## src/rtl/rs_pulse_gen.sv

```systemverilog
// ---------------------------------------------------------------------------
// rs_pulse_gen
//
// Purpose:
//   On each accepted start request, emits a train of N one-cycle pulses.
//   Consecutive pulses are separated by G low cycles, so the pulse period is
//   G+1. When the last pulse ends, the block raises a one-cycle done strobe.
//   An abort cancels the current train at once. A synchronous reset also
//   cancels it, with no completion strobe.
//
// Parameters:
//   DATA_WIDTH - width of the pulse-count field (cnt_i) and of rem_o
//   GAP_WIDTH  - width of the inter-pulse gap field (gap_i)
//
// Ports:
//   clk_i          in   clock, all state changes on the rising edge
//   rst_i          in   synchronous active-high reset
//   start_valid_i  in   start request valid
//   start_ready_o  out  block can accept a request this cycle
//   cnt_i          in   number of pulses N, sampled on handshake
//   gap_i          in   low cycles G between pulses, sampled on handshake
//   abort_i        in   cancel the current train
//   pulse_o        out  generated pulse, high for one cycle per pulse
//   busy_o         out  train in progress
//   rem_o          out  pulses not yet started (current pulse included)
//   done_o         out  one-cycle train-complete strobe
//   irq_clr_i      in   clears irq_o
//   irq_o          out  sticky completion flag
//
// Configuration:
//   RS_PULSE_GEN_IRQ_EN - when this macro is defined, irq_o is a sticky
//   flag. It is set by done_o and cleared by irq_clr_i. A set wins over a
//   clear in the same cycle. When the macro is not defined, irq_o is tied
//   low and irq_clr_i is ignored.
// ---------------------------------------------------------------------------
module rs_pulse_gen #(
  parameter int DATA_WIDTH = 8,
  parameter int GAP_WIDTH  = 8
) (
  input  logic                  clk_i,
  input  logic                  rst_i,
  input  logic                  start_valid_i,
  output logic                  start_ready_o,
  input  logic [DATA_WIDTH-1:0] cnt_i,
  input  logic [GAP_WIDTH-1:0]  gap_i,
  input  logic                  abort_i,
  output logic                  pulse_o,
  output logic                  busy_o,
  output logic [DATA_WIDTH-1:0] rem_o,
  output logic                  done_o,
  input  logic                  irq_clr_i,
  output logic                  irq_o
);

  typedef enum logic [1:0] {
    IDLE  = 2'd0,
    PULSE = 2'd1,
    GAP   = 2'd2
  } state_t;

  state_t                state_q, state_d;
  logic [DATA_WIDTH-1:0] rem_q, rem_d;
  logic [GAP_WIDTH-1:0]  gap_len_q, gap_len_d;
  logic [GAP_WIDTH-1:0]  gap_cnt_q, gap_cnt_d;
  logic                  done_q, done_d;
  logic                  handshake;

  // The reset term keeps ready, pulse and busy low during the reset cycle.
  // Without it, a train in flight would still show up on the outputs until
  // the reset edge clears the state.
  assign start_ready_o = (state_q == IDLE) & ~abort_i & ~rst_i;
  assign handshake     = start_valid_i & start_ready_o;
  assign pulse_o       = (state_q == PULSE) & ~rst_i;
  assign busy_o        = (state_q != IDLE) & ~rst_i;
  assign rem_o         = rem_q;
  assign done_o        = done_q;

  always_ff @(posedge clk_i) begin
    if (rst_i) begin
      state_q   <= IDLE;
      rem_q     <= '0;
      gap_len_q <= '0;
      gap_cnt_q <= '0;
      done_q    <= 1'b0;
    end else begin
      state_q   <= state_d;
      rem_q     <= rem_d;
      gap_len_q <= gap_len_d;
      gap_cnt_q <= gap_cnt_d;
      done_q    <= done_d;
    end
  end

  // Abort is checked before the state case. This gives it priority over a
  // completion in the same cycle, so no done strobe follows an abort.
  // rem counts down at the end of each pulse cycle. The last pulse is the
  // one that starts with rem == 1. The "<= 1" test also covers rem == 0,
  // so rem can never wrap below zero.
  always_comb begin
    state_d   = state_q;
    rem_d     = rem_q;
    gap_len_d = gap_len_q;
    gap_cnt_d = gap_cnt_q;
    done_d    = 1'b0;

    if (abort_i) begin
      state_d   = IDLE;
      rem_d     = '0;
      gap_cnt_d = '0;
    end else begin
      case (state_q)
        IDLE: begin
          if (handshake) begin
            rem_d     = cnt_i;
            gap_len_d = gap_i;
            if (cnt_i == '0) begin
              done_d = 1'b1;
            end else begin
              state_d = PULSE;
            end
          end
        end

        PULSE: begin
          if (rem_q <= DATA_WIDTH'(1)) begin
            rem_d   = '0;
            state_d = IDLE;
            done_d  = 1'b1;
          end else begin
            rem_d = rem_q - DATA_WIDTH'(1);
            if (gap_len_q == '0) begin
              state_d = PULSE;
            end else begin
              state_d   = GAP;
              gap_cnt_d = gap_len_q;
            end
          end
        end

        // gap_cnt is loaded with G on entry. The GAP state therefore lasts
        // exactly G cycles. It leaves when the count is on its final cycle.
        GAP: begin
          if (gap_cnt_q <= GAP_WIDTH'(1)) begin
            gap_cnt_d = '0;
            state_d   = PULSE;
          end else begin
            gap_cnt_d = gap_cnt_q - GAP_WIDTH'(1);
          end
        end

        default: begin
          state_d   = IDLE;
          rem_d     = '0;
          gap_cnt_d = '0;
        end
      endcase
    end
  end

`ifdef RS_PULSE_GEN_IRQ_EN
  logic irq_q;

  // The flag is set from the registered done strobe. A clear that arrives
  // in the same cycle as done_o is therefore overridden by the set.
  always_ff @(posedge clk_i) begin
    if (rst_i) begin
      irq_q <= 1'b0;
    end else if (done_q) begin
      irq_q <= 1'b1;
    end else if (irq_clr_i) begin
      irq_q <= 1'b0;
    end
  end

  assign irq_o = irq_q;
`else
  logic unused_irq_clr;

  assign unused_irq_clr = irq_clr_i;
  assign irq_o          = 1'b0;
`endif

endmodule

```

## config.mk

```make
export PLATFORM = ihp-sg13g2
export DESIGN_NAME = rs_pulse_gen
export DESIGN_NICKNAME = d
export VERILOG_FILES = /design/src/rtl/rs_pulse_gen.sv
export SDC_FILE = /design/constraint.sdc
export NUM_CORES = 1
export LEC_CHECK = 0
export BUFFER_PORTS_ARGS = -buffer_cell sg13g2_buf_2
export CORE_MARGIN = 20
export CORE_UTILIZATION = 50
export CTS_CLUSTER_DIAMETER = 200
export CTS_CLUSTER_SIZE = 4
export DETAILED_ROUTE_END_ITERATION = 7
export GPL_ROUTABILITY_DRIVEN = 0
export MAX_ROUTING_LAYER = Metal4
export PLACE_DENSITY_LB_ADDON = 0.15
export REMOVE_ABC_BUFFERS = 1
export SYNTH_ARGS = -nofsm -noshare
export SYNTH_HDL_FRONTEND = slang
export SYNTH_SLANG_ARGS = --single-unit
export TNS_END_PERCENT = 1
```

## constraint.sdc

```tcl
create_clock -name clk_i -period 1.09 [get_ports clk_i]
set_input_delay 0.218 -clock clk_i [delete_from_list [all_inputs] [get_ports clk_i]]
set_output_delay 0.218 -clock clk_i [all_outputs]
set_load 0.01 [all_outputs]
```

==> flow_summary.toml, run 1 <==
[outcome]
outcome = "completed"

[floorplan]
core_area_um2 = 5450
pin_count = 34
die_area_um2 = 13500
start_util_pct = 53.1
die_h_um = 116
row_count = 19
taps = 0
die_width_um = 116

[pwr]
p_int_mw = 1.63
p_seq_share_pct = 69.6
comb_power_share_pct = 11.0
p_leak_nw = 125
power_density_nw_per_um2 = 529
p_clk_share_pct = 19.3
power_mw = 1.97
p_sw_share_pct = 17.4
p_switching_mw = 0.344
peakVddDrop_mv = 5.63

[setup_path]
cp_max_fo = 5
crit_buf_inv = 1
worst_path_most_repeated_cell = "o21ai_1"
critical_path.max_stage_delay_ns = 0.21
worstSetupPathType = "reg -> reg"
path_delay_family = "compound AO/OA/AOI/OAI gates"
reg2reg_depth = 6
arrival_ns = 1.16
end_kind = "flop"
cp_data_required_time_ns = 1.17
cp_num_cells = 6
crit_chain = "nor4_2, buf_1, a21o_1, o21ai_1, nand3_1, o21ai_1"
critical_path.slowest_cell = "nor4_2"
worstSetupStartpointType = "flop"

[logic_synthesis]
ys_seq_elements = 27
syn_inst = 198
ys_types = 30
yosysWarningCount = 1
postSynthAreaPerCell_um2 = 14.6
synth_area_um2 = 2890
yosysSeqAreaShare_pct = 45.8

[routing]
routed-via-count = 1646
first_pass_iters = 4
avgRoutedWirePerCell_um = 21.2
dr.first_iter.drc_count = 127
drt_drc_violations_left = 0
wl_um = 6080
drt-vias-per-instance = 5.74
ant_nets = 0

[clocking]
ctsHoldBuffers = 0
cts.clk_slew.worst_paths_ns = 0.05
cts_buffers = 5
cts_sinks = 27
cts-root-buf = "buf_4"
clkLatencyLatePin_ns = 0.20
clk_path_buf_depth = 2
htree_num_levels = 2
cts_tree = "done"

[place]
io_buffers = 31
place_area_um2 = 3570
dpl.hpwl_um = 4980

[job]
maxCapViolations = 0

[cells_and_area]
multi_input_area_um2 = 1490
area_delta_synth_final_pct = 29.1
drive_above_1_share_pct = 22.0
fin_area_um2 = 3730
seqCellArea_um2 = 1330
fillCellCount = 286
nets = 309
final_common_cell = "buf_2"
num_antenna_cells = 0
final_cell_mix = "buf_2, tiehi, nand2_1, buf_1, a21oi_1"

[timing]
drv_fanout = 0
slew_viol_final = 0
worstMarginPinSlew_ns = 0.216
fmax_ghz = 0.925
max_slew_margin_pct = 91.4
hold_violations = 0
min_period_ns = 1.08
finClkSkew_ns = 0.00947
setup_viol = 0
period_share_pct = 99.2
rsz0062_at_grt = "yes"
hold_slack_ns = 0.192

[min_path]
hp-class = "in -> reg"
holdPathStages = 3

[global_route]
grt_max_degree = 9
grt-ovfl-total = 0
grt_pass1_wl_um = 9750
antenna_found_initial = 0
grt_pass1_vias = 1662
track_usage_pct = 8.90
## per-layer routing
layer	GRT usage, %	routed length [um]	part of all wire, %
Metal4	0	274	4.5
Metal2	15.4	3010	49
Metal5	-	0	0
Metal3	10.7	2800	46
## worst reg2reg max path, delay by kind of cell, from the launching register on
family,cells,stage delay [ns]
AO/OA/AOI/OAI,3,0.33
buffers and inverters,1,0.16
flip-flops,1,0.20
AND/OR/NAND/NOR,2,0.27
## layout make-up
| class | instances | area share [%] |
|---|---|---|
| multi-input combinational | 154 | 39.8 |
| sequential | 27 | 35.7 |
| timing repair buffer | 66 | 16.1 |
| tie | 28 | 5.45 |
| clock buffer | 5 | 1.95 |
| inverter | 6 | 0.875 |
| clock inverter | 1 | 0.146 |
## cell usage after synthesis, drive strengths merged
cell type	instances	area [um^2]
o21ai	22	200
a21oi	27	250
nor4	9	109
a221oi	2	29.0
nand4	1	10.9
nor2b	4	36.3
or4	1	14.5
nand3	7	63.5
a22oi	14	152
or3	2	25.4
tielo	1	7.26
tiehi	1	7.26
nor2	14	109
and2	8	72.6
or2	2	18.1
nor3	7	70.8
nand2	27	200
inv	6	32.7
nand2b	4	36.3
a21o	2	25.4
and3	1	12.7
dfrbpq	27	1320
buf	9	85.3
## power by group through the flow
stage	clock network, mW	registers [mW]	logic, mW
after detailed placement	0	1.39	0.202
after CTS	0.399	1.37	0.203
after global placement	0	1.39	0.202
after global routing	0.435	1.37	0.240
final	0.381	1.37	0.218
after floorplan	0	1.39	0.0995
## cells by family (layout without fill, tap and decap cells)
family / Yosys count / count (layout) / share of synthesized area (%)
AOI/OAI and AO/OA: 67 / 67 / 22.7
DFF: 27 / 27 / 45.8
buffers and inverters: 15 / 78 / 4.08
and+or+nand+nor: 87 / 87 / 26.9
other: 2 / 28 / 0.502
## what timing repair did
item / in CTS / in global routing
setup buffers: 0 / 1
setup endpoints to repair: 3 / 17
resized for setup: 2 / 15
gates cloned: 0 / 0
pin swaps: 0 / 5
## flip-flops by register name, indices dropped and copies added, names as in the netlist
name / count
gap_cnt_q: 8
gap_len_q: 8
rem_o: 8
state_q: 2
done_o: 1
## path summary, 6_finish.rpt
kind                         startpoint                        end  slack (ns)
setup reg to reg  rem_o[7]$_SDFFE_PP0P_      rem_o[2]$_SDFFE_PP0P_       0.009
setup / recovery  rem_o[7]$_SDFFE_PP0P_      rem_o[2]$_SDFFE_PP0P_       0.009
hold / removal                 gap_i[5]  gap_len_q[5]$_SDFFE_PP0P_        0.19
hold reg to reg   rem_o[5]$_SDFFE_PP0P_      rem_o[5]$_SDFFE_PP0P_        0.32
## metrics by stage
stage                     worst slack, ns  cells  utilization, %  setup TNS [ns]
final                             0.00881    287            68.5               0
after global routing              -0.0374    287            68.5         -0.0991
after CTS                         -0.0175    286            67.0         -0.0175
after detailed placement           0.0148    280            65.5               0
after global placement             0.0352    280            65.5               0
after floorplan                   -0.0520    215               -          -0.460
Power figures use the tool's default switching activity.
==> inputs of run 2 (changes only) <==
Settings changed: CTS_BUF_LIST set to sg13g2_buf_4 sg13g2_buf_8, CTS_CLUSTER_DIAMETER 200 to unset.
Clock period 1.09 ns to 1 ns, I/O delays scaled along.
==> run 2 against run 1 <==
Effect of this change: the run now ends with setup timing unresolved; global-route usage is 0.20 points higher; first-iteration DRC count decreased by 20%; non-clock buffer count increased by 27; register-to-register slack got worse by 0.05 ns; utilization increased by 3.2 points; critical endpoint is now rem_o[1]$_SDFFE_PP0P_; sequential power increased by 9%; combinational power is 14% higher; design area increased by 4.6%; via count increased by 8.1%; critical path type unchanged; wire length rose by 5.0%; total power increased by 9.5%.
==> flow_summary.toml, run 2 (synthesized netlist as in run 1, its figures left out) <==
[floorplan]
row_count = 19
die_h_um = 116
start_util_pct = 53.1
core_area_um2 = 5450
die_area_um2 = 13500
die_width_um = 116
pin_count = 34
taps = 0

[setup_path]
cp_data_required_time_ns = 1.07
end_kind = "flop"
cp_max_fo = 5
worstSetupStartpointType = "flop"
worstSetupPathType = "reg -> reg"
arrival_ns = 1.12

[pwr]
peakVddDrop_mv = 5.50
power_density_nw_per_um2 = 553
power_mw = 2.16
p_leak_nw = 114

[global_route]
grt_pass1_vias = 1799
track_usage_pct = 9.10
grt-ovfl-total = 0
grt_max_degree = 9
antenna_found_initial = 0
grt_pass1_wl_um = 10100

[clocking]
cts_tree = "done"
cts_sinks = 27
clkLatencyLatePin_ns = 0.20
htree_num_levels = 2
cts.clk_slew.worst_paths_ns = 0.05
clk_path_buf_depth = 2
cts_buffers = 5
cts-root-buf = "buf_4"

[outcome]
outcome = "finished, violations left"
violations = "setup timing"

[routing]
first_pass_iters = 4
ant_nets = 0
dr_wl_metal4_um = 192
routed-via-count = 1780
dr.first_iter.drc_count = 102
drt_drc_violations_left = 0
drt-metal2-wl_um = 3230
wl_um = 6390
routed-wl-metal3_um = 2970
drt-vias-per-instance = 5.67
avgRoutedWirePerCell_um = 20.3

[timing]
finClkSkew_ns = 0.00774
hold_violations = 0
fmax_ghz = 0.956
setup_viol = 13
period_share_pct = 105
worstMarginPinSlew_ns = 0.211
hold_slack_ns = 0.169
slew_viol_final = 0
rsz0062_at_grt = "yes"
max_slew_margin_pct = 91.6
drv_fanout = 0
setup_ws_ns = -0.0455
min_period_ns = 1.05

[place]
dpl.hpwl_um = 5130
io_buffers = 31

[cells_and_area]
fillCellCount = 281
seqCellArea_um2 = 1330
multi_input_area_um2 = 1490
drive_above_1_share_pct = 22.3
final_cell_mix = "buf_1, buf_2, tiehi"
nets = 336
num_antenna_cells = 0
final_common_cell = "buf_1"
area_delta_synth_final_pct = 35.0

[job]
maxCapViolations = 0

[min_path]
hp-class = "in -> reg"
## run 2: cell count changes in the layout (fill, tap and decap cells not counted), sizes merged
cell  change
buf      +27
## run 2: final cells by class
type	instances	area share, %
repair buffers	93	19.8
tie cells	28	5.21
inverters	6	0.837
multi-input cells	154	38.1
flip-flops and latches	27	34.1
clock buffers	5	1.86
clock inverters	1	0.139
## run 2: layer usage
layer / up-vias / track usage, % / part of all wire (%)
Metal1: 935 / - / -
Metal2: 790 / 15.3 / 51
Metal3: 55 / 11.2 / 46
Metal4: 0 / 0 / 3.0
Metal5: - / - / 0
## run 2: critical path, stage by stage, from the launching register on
cell	delay, ns
dfrbpq_1	0.19
nor4_2	0.21
buf_2	0.16
a21o_1	0.17
o21ai_1	0.08
nand3_1	0.05
o21ai_1	0.07
## run 2: stage by stage
| step | TNS, ns | utilization (%) | instance area, um^2 | worst slack, ns | std cells |
|---|---|---|---|---|---|
| 2_1_floorplan | -1.89 | - | 2990 | -0.142 | 215 |
| 3_3_place_gp | -0.297 | 68.7 | 3740 | -0.0365 | 306 |
| 3_5_place_dp | -0.621 | 68.7 | 3740 | -0.0792 | 306 |
| 4_1_cts | -0.187 | 71.0 | 3860 | -0.0257 | 314 |
| 5_1_grt | -1.36 | 71.7 | 3900 | -0.0976 | 314 |
| 6_report | -0.350 | 71.7 | 3900 | -0.0455 | 314 |
## run 2: worst paths after layout
| kind | endpoint | cells past startpoint | slack, ns | from |
|---|---|---|---|---|
| max reg2reg | rem_o[1]$_SDFFE_PP0P_ | 6 | -0.05 | rem_o[6]$_SDFFE_PP0P_ |
| min | gap_len_q[0]$_SDFFE_PP0P_ | 3 | 0.17 | gap_i[0] |
| max | rem_o[1]$_SDFFE_PP0P_ | 6 | -0.05 | rem_o[6]$_SDFFE_PP0P_ |
| min reg2reg | gap_cnt_q[7]$_SDFFE_PP0P_ | 2 | 0.34 | gap_cnt_q[7]$_SDFFE_PP0P_ |
## run 2: timing repair
action,4_1_cts,5_1_grt
setup buffers,2,0
pin swaps,7,6
hold buffers,0,0
resized for setup,9,11
setup endpoints to repair,19,29
## run 2: power breakdown
| part | total [mW] | switching, mW | internal, mW |
|---|---|---|---|
| sequential | 1.49 | 0.00993 | 1.48 |
| combinational | 0.249 | 0.143 | 0.106 |
| clock | 0.417 | 0.229 | 0.188 |
==> inputs of run 3 (changes only) <==
Settings changed: GPL_TIMING_DRIVEN set to 0.
==> run 3 against run 2 <==
Effect of this change: sequential power about the same; design area down 3.4%; final cell count shrank 11%; largest cell class unchanged; the flow still finishes with violations (setup timing).
==> flow_summary.toml, run 3 (synthesized netlist as in run 1, its figures left out) <==
[outcome]
outcome = "finished, violations left"
violations = "setup timing"

[floorplan]
die_area_um2 = 13500
core_area_um2 = 5450
die_h_um = 116
row_count = 19
pin_count = 34
die_width_um = 116
start_util_pct = 53.1
taps = 0

[routing]
wl_um = 6420
dr.first_iter.drc_count = 129
dr_wl_metal4_um = 404
routed-via-count = 1704
drt_drc_violations_left = 0
drt-vias-per-instance = 6.13
drt-metal2-wl_um = 3100
routed-wl-metal3_um = 2910
first_pass_iters = 4
ant_nets = 0
avgRoutedWirePerCell_um = 23.1

[min_path]
hp-class = "in -> reg"

[timing]
period_share_pct = 108
rsz0062_at_grt = "yes"
fmax_ghz = 0.927
setup_ws_ns = -0.0787
worstMarginPinSlew_ns = 0.266
tns_ns = -0.889
min_period_ns = 1.08
finClkSkew_ns = 0.00476
drv_fanout = 0
slew_viol_final = 0
hold_violations = 0
max_slew_margin_pct = 89.4
setup_viol = 20

[cells_and_area]
nets = 300
area_delta_synth_final_pct = 30.4
drive_above_1_share_pct = 27.3
fin_area_um2 = 3770
fin_util_pct = 69.2
final_cell_mix = "buf_2, tiehi, nand2_1"
num_antenna_cells = 0
final_common_cell = "buf_2"
fin_cells = 278

[pwr]
peakVddDrop_mv = 3.38
p_sw_share_pct = 17.6
comb_power_share_pct = 11.7
p_seq_share_pct = 69.2
p_leak_nw = 125
p_int_mw = 1.79
p_clk_share_pct = 19.1
power_density_nw_per_um2 = 576
p_switching_mw = 0.382

[clocking]
cts.clk_slew.worst_paths_ns = 0.05
cts_buffers = 5
clk_path_buf_depth = 2
cts_sinks = 27
ctsHoldBuffers = 0
clkLatencyLatePin_ns = 0.20
cts_tree = "done"
htree_num_levels = 2
cts-root-buf = "buf_4"

[global_route]
grt_max_degree = 9
track_usage_pct = 9.08
grt_pass1_wl_um = 10000
antenna_found_initial = 0
grt_pass1_vias = 1698
grt-ovfl-total = 0

[setup_path]
worstSetupStartpointType = "flop"
arrival_ns = 1.15
cp_data_required_time_ns = 1.08
critical_path.slowest_cell = "dfrbpq_2"
crit_chain = "nor4_2, buf_2, a22oi_1, a21oi_2, a221oi_1, nor2_1"
critical_path.max_stage_delay_ns = 0.21
end_kind = "flop"
rrSetupSlack_ns = -0.08
worstSetupPathType = "reg -> reg"
cp_max_fo = 5

[place]
dp_cells = 258
place_area_um2 = 3360
dp_slack_ns = -0.466
dpl.hpwl_um = 4710
io_buffers = 31

[job]
maxCapViolations = 0
[run 3: what timing repair did]
action | 4_1_cts | 5_1_grt
pin swaps | 13 | 14
gates resized for setup | 32 | 18
setup endpoints to repair | 30 | 29
setup buffers | 10 | 4
[run 3: worst max-delay path: cells and delay by family (launching register included)]
| kind | cells | cell delay (ns) |
|---|---|---|
| AOI/OAI and AO/OA | 3 | 0.41 |
| DFF | 1 | 0.21 |
| and+or+nand+nor | 2 | 0.21 |
| buffers and inverters | 1 | 0.12 |
[run 3: final cells by class]
class	count	area, um^2
fillers	276	1680
repair buffers	57	622
clock inverters	1	5.44
multi-input cells	154	1500
tie cells	28	203
clock buffers	5	72.6
inverters	6	32.7
flip-flops and latches	27	1340
[run 3: path summary, 6_finish.rpt]
kind	endpoint	startpoint	depth (start not counted)
worst max-delay path	gap_cnt_q[0]$_SDFFE_PP0P_	rem_o[1]$_SDFFE_PP0P_	6
worst min register to register	rem_o[5]$_SDFFE_PP0P_	rem_o[5]$_SDFFE_PP0P_	2
worst max register to register	gap_cnt_q[0]$_SDFFE_PP0P_	rem_o[1]$_SDFFE_PP0P_	6
worst min-delay path	gap_len_q[5]$_SDFFE_PP0P_	gap_i[5]	3
[run 3: metal layers]
| metal | vias up | global-route usage, % | share of wire [%] |
|---|---|---|---|
| Metal4 | 0 | 0 | 6.3 |
| Metal5 | - | - | 0 |
| Metal3 | 73 | 10.8 | 45 |
| Metal2 | 762 | 15.9 | 48 |
| Metal1 | 869 | - | - |
[run 3: power by group through the flow]
stage | clock, mW | combinational, mW | sequential [mW]
2_1_floorplan | 0 | 0.108 | 1.52
3_3_place_gp | 0 | 0.179 | 1.52
3_5_place_dp | 0 | 0.194 | 1.52
4_1_cts | 0.423 | 0.225 | 1.50
5_1_grt | 0.458 | 0.279 | 1.50
6_report | 0.414 | 0.255 | 1.50
[run 3: per-stage QoR]
| stage | power [mW] | hold WS [ns] |
|---|---|---|
| 3_5_place_dp | 1.71 | 0.306 |
| 3_3_place_gp | 1.70 | 0.304 |
| 4_1_cts | 2.15 | 0.163 |
| 5_1_grt | 2.24 | 0.158 |
| 2_1_floorplan | 1.63 | 0.253 |
| 6_report | 2.17 | 0.167 |
